### src/rtl/ym_bus_master.sv
// Host-side initiator for the YM3812 (OPL2) parallel bus: runs one register write
// (address pass, recovery wait, data pass, recovery wait) or one read at a time.
module ym_bus_master #(
    parameter int unsigned SETUP_CYC = 1,
    parameter int unsigned PULSE_CYC = 4,
    parameter int unsigned HOLD_CYC  = 1,
    parameter int unsigned ADDR_WAIT = 32,
    parameter int unsigned DATA_WAIT = 192
) (
    input  logic       clk,
    input  logic       rst,
    input  logic       req_valid,
    output logic       req_ready,
    input  logic       req_rd,
    input  logic [7:0] req_reg,
    input  logic [7:0] req_data,
    output logic [7:0] rd_data,
    output logic       rd_valid,
    output logic       busy,
    output logic       ym_cs_l,
    output logic       ym_a0,
    output logic       ym_wr_l,
    output logic       ym_rd_l,
    output logic [7:0] yd_out,
    output logic       yd_oe,
    input  logic [7:0] yd_in
);

    // The down-counter is loaded with (length - 1) on entry and the state ends at zero.
    localparam logic [7:0] SETUP_LD = 8'(SETUP_CYC - 1);
    localparam logic [7:0] PULSE_LD = 8'(PULSE_CYC - 1);
    localparam logic [7:0] HOLD_LD  = 8'(HOLD_CYC - 1);
    localparam logic [7:0] AWAIT_LD = 8'(ADDR_WAIT - 1);
    localparam logic [7:0] DWAIT_LD = 8'(DATA_WAIT - 1);

    typedef enum logic [3:0] {
        IDLE,
        W_SET,
        W_PUL,
        W_HLD,
        A_WAIT,
        D_WAIT,
        R_SET,
        R_PUL,
        R_HLD
    } state_e;

    state_e     state_q, state_d;
    logic [7:0] cnt_q, cnt_d;
    logic       phase_q, phase_d;
    logic [7:0] data_q, data_d;

    logic       cs_l_q, cs_l_d;
    logic       a0_q, a0_d;
    logic       wr_l_q, wr_l_d;
    logic       rd_l_q, rd_l_d;
    logic [7:0] yd_out_q, yd_out_d;
    logic       yd_oe_q, yd_oe_d;
    logic [7:0] rd_data_q, rd_data_d;
    logic       rd_valid_q, rd_valid_d;
    logic       ready_q, ready_d;
    logic       busy_q, busy_d;

    logic       last;

    assign last = (cnt_q == 8'd0);

    // Pin values are computed from the *next* state and registered, so every
    // bus output comes straight from a flop.
    always_comb begin
        // NOTE: every signal gets a default before the case so no latch is inferred.
        state_d    = state_q;
        cnt_d      = last ? cnt_q : cnt_q - 8'd1;
        phase_d    = phase_q;
        data_d     = data_q;
        a0_d       = a0_q;
        yd_out_d   = yd_out_q;
        rd_data_d  = rd_data_q;
        rd_valid_d = 1'b0;

        case (state_q)
            IDLE: begin
                if (req_valid) begin
                    phase_d = 1'b0;
                    cnt_d   = SETUP_LD;
                    if (req_rd) begin
                        state_d = R_SET;
                        a0_d    = req_reg[0];
                    end else begin
                        state_d  = W_SET;
                        a0_d     = 1'b0;
                        yd_out_d = req_reg;
                        data_d   = req_data;
                    end
                end
            end
            W_SET: begin
                if (last) begin
                    state_d = W_PUL;
                    cnt_d   = PULSE_LD;
                end
            end
            W_PUL: begin
                if (last) begin
                    state_d = W_HLD;
                    cnt_d   = HOLD_LD;
                end
            end
            W_HLD: begin
                if (last) begin
                    state_d = phase_q ? D_WAIT : A_WAIT;
                    cnt_d   = phase_q ? DWAIT_LD : AWAIT_LD;
                end
            end
            A_WAIT: begin
                // Address recovery done: start the data pass on the data port.
                if (last) begin
                    state_d  = W_SET;
                    cnt_d    = SETUP_LD;
                    phase_d  = 1'b1;
                    a0_d     = 1'b1;
                    yd_out_d = data_q;
                end
            end
            D_WAIT: begin
                if (last) begin
                    state_d = IDLE;
                end
            end
            R_SET: begin
                if (last) begin
                    state_d = R_PUL;
                    cnt_d   = PULSE_LD;
                end
            end
            R_PUL: begin
                if (last) begin
                    state_d   = R_HLD;
                    cnt_d     = HOLD_LD;
                    rd_data_d = yd_in;
                end
            end
            R_HLD: begin
                if (last) begin
                    state_d    = IDLE;
                    rd_valid_d = 1'b1;
                end
            end
            default: begin
                state_d = IDLE;
                cnt_d   = 8'd0;
            end
        endcase

        cs_l_d  = 1'b1;
        wr_l_d  = 1'b1;
        rd_l_d  = 1'b1;
        yd_oe_d = 1'b0;
        case (state_d)
            W_SET, W_HLD: begin
                cs_l_d  = 1'b0;
                yd_oe_d = 1'b1;
            end
            W_PUL: begin
                cs_l_d  = 1'b0;
                yd_oe_d = 1'b1;
                wr_l_d  = 1'b0;
            end
            R_SET, R_HLD: begin
                cs_l_d = 1'b0;
            end
            R_PUL: begin
                cs_l_d = 1'b0;
                rd_l_d = 1'b0;
            end
            default: ;
        endcase

        ready_d = (state_d == IDLE);
        busy_d  = ~ready_d;
    end

    // NOTE: state registers use non-blocking assignments only, so every flop
    // samples the pre-edge value of every other flop.
    always_ff @(posedge clk) begin
        if (rst) begin
            state_q    <= IDLE;
            cnt_q      <= 8'd0;
            phase_q    <= 1'b0;
            data_q     <= 8'd0;
            cs_l_q     <= 1'b1;
            a0_q       <= 1'b0;
            wr_l_q     <= 1'b1;
            rd_l_q     <= 1'b1;
            yd_out_q   <= 8'd0;
            yd_oe_q    <= 1'b0;
            rd_data_q  <= 8'd0;
            rd_valid_q <= 1'b0;
            ready_q    <= 1'b1;
            busy_q     <= 1'b0;
        end else begin
            state_q    <= state_d;
            cnt_q      <= cnt_d;
            phase_q    <= phase_d;
            data_q     <= data_d;
            cs_l_q     <= cs_l_d;
            a0_q       <= a0_d;
            wr_l_q     <= wr_l_d;
            rd_l_q     <= rd_l_d;
            yd_out_q   <= yd_out_d;
            yd_oe_q    <= yd_oe_d;
            rd_data_q  <= rd_data_d;
            rd_valid_q <= rd_valid_d;
            ready_q    <= ready_d;
            busy_q     <= busy_d;
        end
    end

    assign req_ready = ready_q;
    assign busy      = busy_q;
    assign ym_cs_l   = cs_l_q;
    assign ym_a0     = a0_q;
    assign ym_wr_l   = wr_l_q;
    assign ym_rd_l   = rd_l_q;
    assign yd_out    = yd_out_q;
    assign yd_oe     = yd_oe_q;
    assign rd_data   = rd_data_q;
    assign rd_valid  = rd_valid_q;

endmodule

### config.mk
export PLATFORM = ihp-sg13g2
export DESIGN_NAME = ym_bus_master
export DESIGN_NICKNAME = d
export VERILOG_FILES = /design/src/rtl/ym_bus_master.sv
export SDC_FILE = /design/constraint.sdc
export NUM_CORES = 1
export LEC_CHECK = 0
export BUFFER_PORTS_ARGS = -buffer_cell sg13g2_buf_2
export CAP_MARGIN = 5
export CORE_UTILIZATION = 45
export DETAILED_ROUTE_END_ITERATION = 8
export PLACE_DENSITY = 0.69
export RECOVER_POWER = 100
export SYNTH_ARGS = -nofsm -noshare
export SYNTH_HDL_FRONTEND = slang
export SYNTH_SLANG_ARGS = --single-unit
export TNS_END_PERCENT = 50
### constraint.sdc
create_clock -name clk -period 2.7 [get_ports clk]
set_input_delay 0.135 -clock clk [delete_from_list [all_inputs] [get_ports clk]]
set_output_delay 0.135 -clock clk [all_outputs]
set_load 0.05 [all_outputs]
==> flow_summary_export.csv, run 1 <==
group,metric,value,unit
sta,slew_violations,0,
clock_network,cts_resized,0,
floorplanning,initial_core_util,45.8,%
worst_setup_path,cp_max_fo,8,
min_path,hp-start,"req_data[7]",
worst_setup_path,cpMaxStageDelayCell,"nor4_1",
detailed_routing,drt_iter0_drc,83,
sta,min_period_over_period,70.0,%
flow_run,maxCapViolations,0,
clock_network,cts_buffers,9,
floorplanning,dieArea,17100,µm²
worst_setup_path,crit_type,"reg2reg",
pwr,peakVddDrop,0.00438,V
global_route,grt_pass1_wl,11300,µm
pwr,leakagePower,267,nW
clock_network,post-cts-setup-buffer-count,0,
worst_setup_path,worstReg2RegStart,"cnt_q[0]",
layout,mostFrequentLayoutCell,"nand2_1",
layout,fin_cells,347,
detailed_routing,drt-vias-per-instance,5.32,
placed_design,gp_congestion,0.525,
worst_setup_path,critPathArrivalTime,1.99,ns
worst_setup_path,startpoint_type,"register",
clock_network,cts_sinks,45,
floorplanning,core,9030,µm²
sta,fin_tns_setup,0,ns
sta,setup_viol_count_final,0,
synthesis,yosys_warnings,1,
sta,period_minus_slack,1.89,ns
sta,slew_headroom,77.2,%
layout,final_cell_mix,"nand2_1, dfrbpq_1, tiehi, buf_1, buf_2",
synthesis,postSynthAreaPerCell,17.3,µm²
global_route,grt-busiest-layer,"Metal2",
global_route,grt_use_metal3,9.52,%
synthesis,synth-compound-area-share,12.1,%
min_path,min_to,"data_q[7]",
detailed_routing,drt-total-wl,7050,µm
worst_setup_path,rr_worst_depth,7,
sta,grt_setup_unrepaired,"false",
detailed_routing,detail_route.wl_per_cell,20.3,µm
worst_setup_path,path_cells,"nor4_1 > nand4_1 > a22oi_1 > buf_1 > buf_1 > nand2_1 > a21oi_2",
worst_setup_path,critPathMostFrequentCell,"buf_1",
global_route,antenna_found_initial,0,
worst_setup_path,cp_slowest_stage_delay,0.50,ns
detailed_routing,ant_nets,0,
layout,finalInstanceArea,4940,µm²
worst_setup_path,regToRegSetupSlack,0.81,ns
synthesis,synth_mux_area_share,5.70,%
synthesis,synth_comb_area_leader,"simple AND/OR/NAND/NOR gates",
placed_design,post-place-ws,1.03,ns
clock_network,cts_tree,"done",
pwr,p_per_area,399,nW/µm²
min_path,min-delay-path-class,"in2reg",
floorplanning,rows,25,
sta,whs,0.0780,ns
detailed_routing,num_vias,1845,
global_route,gr-usage-metal4,0,%
floorplanning,die_y,131,µm
min_path,min_path_cells,3,
floorplanning,die_w,131,µm
global_route,grt_pass1_vias,1952,
floorplanning,tap_cells,0,
detailed_routing,drcViolationCount,0,
clock_network,clkLatencyLatePin,0.22,ns
global_route,grt.metal2_usage,14.5,%
clock_network,cts_buffer_depth,2,
layout,n_antenna_cell,0,
synthesis,syn_inst,239,
sta,drv_fanout,0,
global_route,grt_max_degree,9,
placed_design,numPortBuffers,51,
sta,fmax,0.529,GHz
status,status,"finished, final reports clean",
clock_network,holdBufCountCts,0,
layout,drive_above_1_share,13.5,%
synthesis,ys_seq_area_share,53.3,%
synthesis,synthXorXnorAreaFrac,0.701,%
floorplanning,ios,52,
synthesis,ys_seq_elements,45,
detailed_routing,drt_pass1_iterations,4,
global_route,grt_overflow_total,0,
synthesis,synth_area,4140,µm²
clock_network,root_buffer,"buf_4",
synthesis,synth-simple-area-share,24.1,%
sta,fin_skew,0.00443,ns
synthesis,synth_cell_types,31,
layout,area_growth,19.3,%
sta,worst_pin_slew,0.572,ns
placed_design,place_hpwl,5580,µm
layout,fill_cells,542,
layout,nets,374,
worst_setup_path,cp_data_required_time,2.80,ns
placed_design,placedCellCount,335,
placed_design,dpl_cell_area,4880,µm²
sta,final_hold_viol_count,0,
sta,setup_ws,0.810,ns
worst_setup_path,r2r-end,"yd_out[4]",
clock_network,cts.reportedPaths.clkPinSlew,0.05,ns
global_route,groute.usage.overall,5.84,%
clock_network,h-tree-depth,3,
worst_setup_path,endpoint_kind,"register",
## cells by family after synthesis
family	Yosys count
AO/OA/AOI/OAI	46
XOR/XNOR	2
buffers and inverters	17
flip-flops	45
multiplexers	13
other	1
AND/OR/NAND/NOR	115
## report_power, final
group / internal (mW) / switching (mW)
combinational: 0.218 / 0.380
clock: 0.126 / 0.143
sequential: 1.06 / 0.0415
## flip-flops by register name, summed over array words and instances, names as in the netlist
register	flops
cnt_q	8
data_q	8
rd_data	8
yd_out	8
state_q	4
busy	1
phase_q	1
rd_valid	1
req_ready	1
yd_oe	1
ym_a0	1
ym_cs_l	1
ym_rd_l	1
ym_wr_l	1
## per-stage QoR
stage	power, mW	utilization (%)
2_1_floorplan	1.63	-
3_3_place_gp	1.74	54.0
3_5_place_dp	1.74	54.0
4_1_cts	2.01	55.7
5_1_grt	2.07	54.7
6_report	1.97	54.7
## routing by layer
layer   up-vias  wire [µm]
Metal4        0        105
Metal2      799       3630
Metal1     1016          -
Metal3       30       3320
Metal5        -          0
## final cells by class
class / instances / area, µm² / share of cell area, %
tie: 45 / 327 / 6.61
multi-input combinational: 176 / 1720 / 34.9
timing repair buffer: 63 / 506 / 10.2
sequential: 45 / 2200 / 44.6
inverter: 6 / 32.7 / 0.661
clock buffer: 9 / 131 / 2.65
clock inverter: 3 / 16.3 / 0.331
## worst max path at each step
stage / endpoint / start / cells past startpoint
CTS: yd_out[7] / cnt_q[0] / 7
floorplan: yd_out[6] / cnt_q[0] / 7
global placement: yd_out[7] / cnt_q[0] / 7
global route: yd_out[4] / cnt_q[1] / 7
finish: yd_out[4] / cnt_q[0] / 7
detailed placement: yd_out[7] / cnt_q[0] / 7
## synthesized netlist by cell type, drive strengths merged
cell type	count	area, µm²
tiehi	1	7.26
xnor2	1	14.5
a21oi	32	334
o21ai	5	45.4
nand2b	16	145
xor2	1	14.5
nor4	4	65.3
nor2	15	109
a221oi	6	87.1
a21o	1	12.7
or2	2	18.1
nand2	53	414
nand3b	1	12.7
nand3	2	18.1
a22oi	2	21.7
mux2	13	236
dfrbpq	45	2200
nand4	2	21.8
nor3	7	70.8
nor2b	5	45.4
or4	1	14.5
and2	7	63.5
buf	11	131
inv	6	32.7
## critical path: cells and delay by family, from the launching register on
family	cells	cell delay (ns)
buffers and inverters	2	0.36
DFF	1	0.21
AOI/OAI and AO/OA	2	0.28
and+or+nand+nor	3	0.93
No activity file was read; power rests on OpenSTA's default activity.
==> run 2: changes to the inputs <==
==> constraint.sdc (replaced) <==
create_clock -name clk -period 1.9 [get_ports clk]
set_input_delay 0.095 -clock clk [delete_from_list [all_inputs] [get_ports clk]]
set_output_delay 0.095 -clock clk [all_outputs]
set_load 0.05 [all_outputs]
==> flow_summary_export.csv, run 2 (synthesized netlist as in run 1, its figures left out) <==
group,metric,value,unit
status,status,"finished, final reports clean",
pwr,seqPwrFrac,55.6,%
floorplanning,rows,25,
placed_design,place_hpwl,5590,µm
detailed_routing,drt_pass1_iterations,4,
global_route,grt_pass1_vias,2036,
worst_setup_path,critPathLaunch,"cnt_q[5]",
clock_network,cts_buffer_depth,2,
layout,n_antenna_cell,0,
floorplanning,core,9030,µm²
worst_setup_path,worstReg2RegStart,"cnt_q[5]",
clock_network,post-cts-setup-buffer-count,0,
detailed_routing,drt-total-wl,7050,µm
floorplanning,die_y,131,µm
detailed_routing,detail_route.wl_per_cell,20.3,µm
detailed_routing,drt-vias-per-instance,5.48,
global_route,grt_max_degree,9,
floorplanning,initial_core_util,45.8,%
placed_design,post-place-ws,0.424,ns
global_route,groute.usage.overall,6.05,%
sta,min_period_over_period,77.3,%
pwr,p_per_area,566,nW/µm²
sta,slew_headroom,84.2,%
sta,drv_fanout,0,
placed_design,numPortBuffers,51,
sta,setup_viol_count_final,0,
global_route,antenna_found_initial,0,
sta,fin_skew,0.00565,ns
detailed_routing,num_vias,1906,
sta,worst_pin_slew,0.397,ns
layout,fill_cells,526,
pwr,switching_share,28.8,%
pwr,leakagePower,270,nW
layout,multi_input_area,1750,µm²
worst_setup_path,rr_worst_depth,6,
clock_network,cts_buffers,9,
clock_network,cts_resized,0,
min_path,min_path_cells,3,
sta,final_hold_viol_count,0,
floorplanning,dieArea,17100,µm²
layout,final_cell_mix,"nand2_1, dfrbpq_1, tiehi, buf_1, buf_2",
placed_design,gp_congestion,0.525,
clock_network,cts.reportedPaths.clkPinSlew,0.05,ns
pwr,p_switching,0.812,mW
layout,drive_above_1_share,14.9,%
pwr,internal-power,2.00,mW
global_route,grt_pass1_wl,11600,µm
worst_setup_path,startpoint_type,"register",
clock_network,clkLatencyLatePin,0.23,ns
min_path,min-delay-path-class,"in2reg",
sta,slew_violations,0,
global_route,grt_overflow_total,0,
sta,fin_tns_setup,0,ns
floorplanning,ios,52,
detailed_routing,drt_iter0_drc,133,
pwr,comb_power_share,30.9,%
layout,mostFrequentLayoutCell,"nand2_1",
worst_setup_path,critPathArrivalTime,1.58,ns
layout,nets,375,
clock_network,cts_tree,"done",
pwr,power_frac_clock,13.5,%
floorplanning,die_w,131,µm
min_path,hp-start,"req_data[5]",
clock_network,holdBufCountCts,0,
detailed_routing,ant_nets,0,
sta,grt_setup_unrepaired,"false",
layout,area_growth,20.3,%
layout,seq_area,2200,µm²
worst_setup_path,cp_data_required_time,2.01,ns
worst_setup_path,crit_type,"reg2reg",
pwr,peakVddDrop,0.00637,V
worst_setup_path,cp_max_fo,7,
clock_network,h-tree-depth,3,
sta,setup_ws,0.431,ns
clock_network,root_buffer,"buf_4",
sta,period_minus_slack,1.47,ns
layout,fin_util,55.1,%
detailed_routing,drcViolationCount,0,
sta,fmax,0.681,GHz
worst_setup_path,endpoint_kind,"register",
floorplanning,tap_cells,0,
flow_run,maxCapViolations,0,
clock_network,cts_sinks,45,
[run 2: cell types whose count changed in the layout (fill, tap and decap cells not counted), sizes merged]
cell  before  now
buf       72   73
[run 2: layout make-up]
type / count / share of cell area [%]
clock buffer: 9 / 2.62
clock inverter: 3 / 0.328
inverter: 6 / 0.656
multi-input combinational: 176 / 35.2
sequential: 45 / 44.3
tie: 45 / 6.56
timing repair buffer: 64 / 10.3
[run 2: critical path: stages, from the launching register on]
cell and delay, ns:
dfrbpq_1 0.21, nor4_2 0.29, nand4_1 0.25, a22oi_1 0.21
buf_1 0.20, nand2_1 0.10, a21oi_2 0.08
[run 2: worst paths after layout]
kind / end / slack [ns]
worst min-delay path: data_q[5] / 0.03
worst max-delay path: yd_out[2] / 0.43
worst min register to register: data_q[0] / 0.30
worst max register to register: yd_out[2] / 0.43
[run 2: power by group through the flow]
stage / clock, mW / combinational (mW) / sequential (mW)
after floorplan: 0 / 0.581 / 1.73
after global placement: 0 / 0.891 / 1.58
after detailed placement: 0 / 0.897 / 1.59
after CTS: 0.393 / 0.900 / 1.57
after global routing: 0.429 / 0.956 / 1.58
final: 0.380 / 0.870 / 1.57
[run 2: routing by layer]
layer   vias up  wire length [µm]  track usage, %
Metal5        -                 0               0
Metal1     1016                 -               -
Metal4        0               176               0
Metal3       47              3360            9.95
Metal2      843              3520            14.9
[run 2: through the flow]
step / hold slack [ns] / area [µm²] / cells / power, mW
floorplan: 0.201 / 4460 / 283 / 2.31
global placement: 0.267 / 4880 / 336 / 2.47
detailed placement: 0.268 / 4880 / 336 / 2.48
CTS: 0.0165 / 5030 / 348 / 2.86
global route: 0.0113 / 4980 / 348 / 2.97
finish: 0.0260 / 4980 / 348 / 2.82
==> run 3: changes to the inputs <==
==> constraint.sdc (replaced) <==
create_clock -name clk -period 1.5 [get_ports clk]
set_input_delay 0.075 -clock clk [delete_from_list [all_inputs] [get_ports clk]]
set_output_delay 0.075 -clock clk [all_outputs]
set_load 0.05 [all_outputs]
==> flow_summary_export.csv, run 3 (synthesized netlist as in run 1, its figures left out) <==
group,metric,value,unit
worst_setup_path,cp_max_fo,8,
clock_network,cts.reportedPaths.clkPinSlew,0.04,ns
detailed_routing,num_vias,1876,
pwr,leakagePower,265,nW
clock_network,cts_buffers,9,
sta,final_hold_viol_count,0,
layout,area_growth,22.8,%
layout,final_cell_mix,"nand2_1, dfrbpq_1, tiehi, buf_1, buf_2",
worst_setup_path,crit_type,"reg2reg",
detailed_routing,ant_nets,0,
placed_design,gp_congestion,0.522,
detailed_routing,drcViolationCount,0,
clock_network,root_buffer,"buf_4",
global_route,antenna_found_initial,0,
layout,multi_input_area,1750,µm²
global_route,grt_use_metal3,9.67,%
placed_design,numPortBuffers,51,
clock_network,clkLatencyLatePin,0.22,ns
worst_setup_path,cp_data_required_time,1.60,ns
floorplanning,ios,52,
floorplanning,tap_cells,0,
layout,drive_above_1_share,15.0,%
sta,slew_violations,0,
flow_run,maxCapViolations,0,
worst_setup_path,critPathArrivalTime,1.43,ns
floorplanning,dieArea,17100,µm²
sta,min_period_over_period,88.9,%
global_route,grt_max_degree,9,
clock_network,cts_sinks,45,
min_path,min-delay-path-class,"in2reg",
sta,fin_tns_setup,0,ns
sta,period_minus_slack,1.33,ns
clock_network,h-tree-depth,3,
clock_network,cts_buffer_depth,2,
detailed_routing,drt-metal2-wl,3520,µm
sta,slew_headroom,86.1,%
pwr,peakVddDrop,0.00598,V
layout,n_antenna_cell,0,
floorplanning,die_y,131,µm
status,status,"finished, final reports clean",
detailed_routing,drt-total-wl,7050,µm
sta,setup_viol_count_final,0,
detailed_routing,drt-vias-per-instance,5.21,
global_route,grt.metal2_usage,13.9,%
clock_network,cts_tree,"done",
sta,drv_fanout,0,
detailed_routing,detail_route.wl_per_cell,19.6,µm
placed_design,place_hpwl,5630,µm
layout,fin_util,56.3,%
sta,worst_pin_slew,0.347,ns
global_route,grt_overflow_total,0,
worst_setup_path,endpoint_kind,"register",
global_route,grt-busiest-layer,"Metal2",
layout,mostFrequentLayoutCell,"nand2_1",
floorplanning,die_w,131,µm
pwr,p_per_area,709,nW/µm²
detailed_routing,wl_metal4,222,µm
sta,fmax,0.750,GHz
floorplanning,core,9030,µm²
sta,fin_skew,0.00327,ns
global_route,grt_pass1_wl,11200,µm
floorplanning,rows,25,
layout,fill_cells,514,
layout,nets,387,
floorplanning,initial_core_util,45.8,%
worst_setup_path,startpoint_type,"register",
global_route,groute.usage.overall,5.76,%
global_route,gr-usage-metal4,0,%
detailed_routing,dr_wl_metal3,3300,µm
detailed_routing,drt_iter0_drc,128,
sta,grt_setup_unrepaired,"false",
detailed_routing,drt_pass1_iterations,4,
global_route,grt_pass1_vias,1913,
layout,seq_area,2200,µm²
==> run 3: per-layer routing <==
layer	part of all wire, %	up-vias
Metal1	-	1041
Metal2	50	801
Metal3	47	34
Metal4	3.2	0
Metal5	0	-
==> run 3: cell type report <==
cell class | instances | area share [%]
Clock buffer | 9 | 2.57
Clock inverter | 3 | 0.321
Inverter | 6 | 0.643
Multi-Input combinational cell | 176 | 34.4
Sequential cell | 45 | 43.4
Tie cell | 45 | 6.43
Timing Repair Buffer | 76 | 12.3
==> run 3: metrics by stage <==
step	total power, mW	instances	hold slack (ns)	setup WS, ns	instance area, µm²
after CTS	3.64	352	0.00751	0.0946	5060
after floorplan	2.93	283	0.181	0.272	4460
after global routing	3.80	360	0.000659	0.00754	5080
final	3.60	360	0.0193	0.167	5080
after global placement	3.14	340	0.246	0.159	4910
after detailed placement	3.16	340	0.251	0.105	4910
==> run 3: path summary, 6_finish.rpt <==
| kind | from | to | slack, ns | cells past startpoint |
|---|---|---|---|---|
| setup / recovery | state_q[2] | yd_out[1] | 0.17 | 7 |
| hold / removal | req_data[4] | data_q[4] | 0.02 | 3 |
| setup reg to reg | state_q[2] | yd_out[1] | 0.17 | 7 |
| hold reg to reg | data_q[2] | data_q[2] | 0.30 | 2 |
==> run 3: critical path: stages (launching register included) <==
cell and delay, ns:
dfrbpq_1 0.26, nor2b_1 0.23, nand4_1 0.16, buf_1 0.12, a22oi_1 0.12, buf_2 0.16
nand2b_1 0.09, a21oi_1 0.06
==> run 3: what timing repair did <==
item                                    in CTS  in global routing
hold buffers                                 0                  2
setup buffers                                0                  6
endpoints found under the setup margin       0                  7
gates resized for setup                      0                  2
hold endpoints to repair                     0                  2
==> run 3: report_power, final <==
part	internal (mW)	switching [mW]	total, mW
logic	0.435	0.698	1.13
clock network	0.226	0.252	0.479
registers	1.91	0.0811	1.99
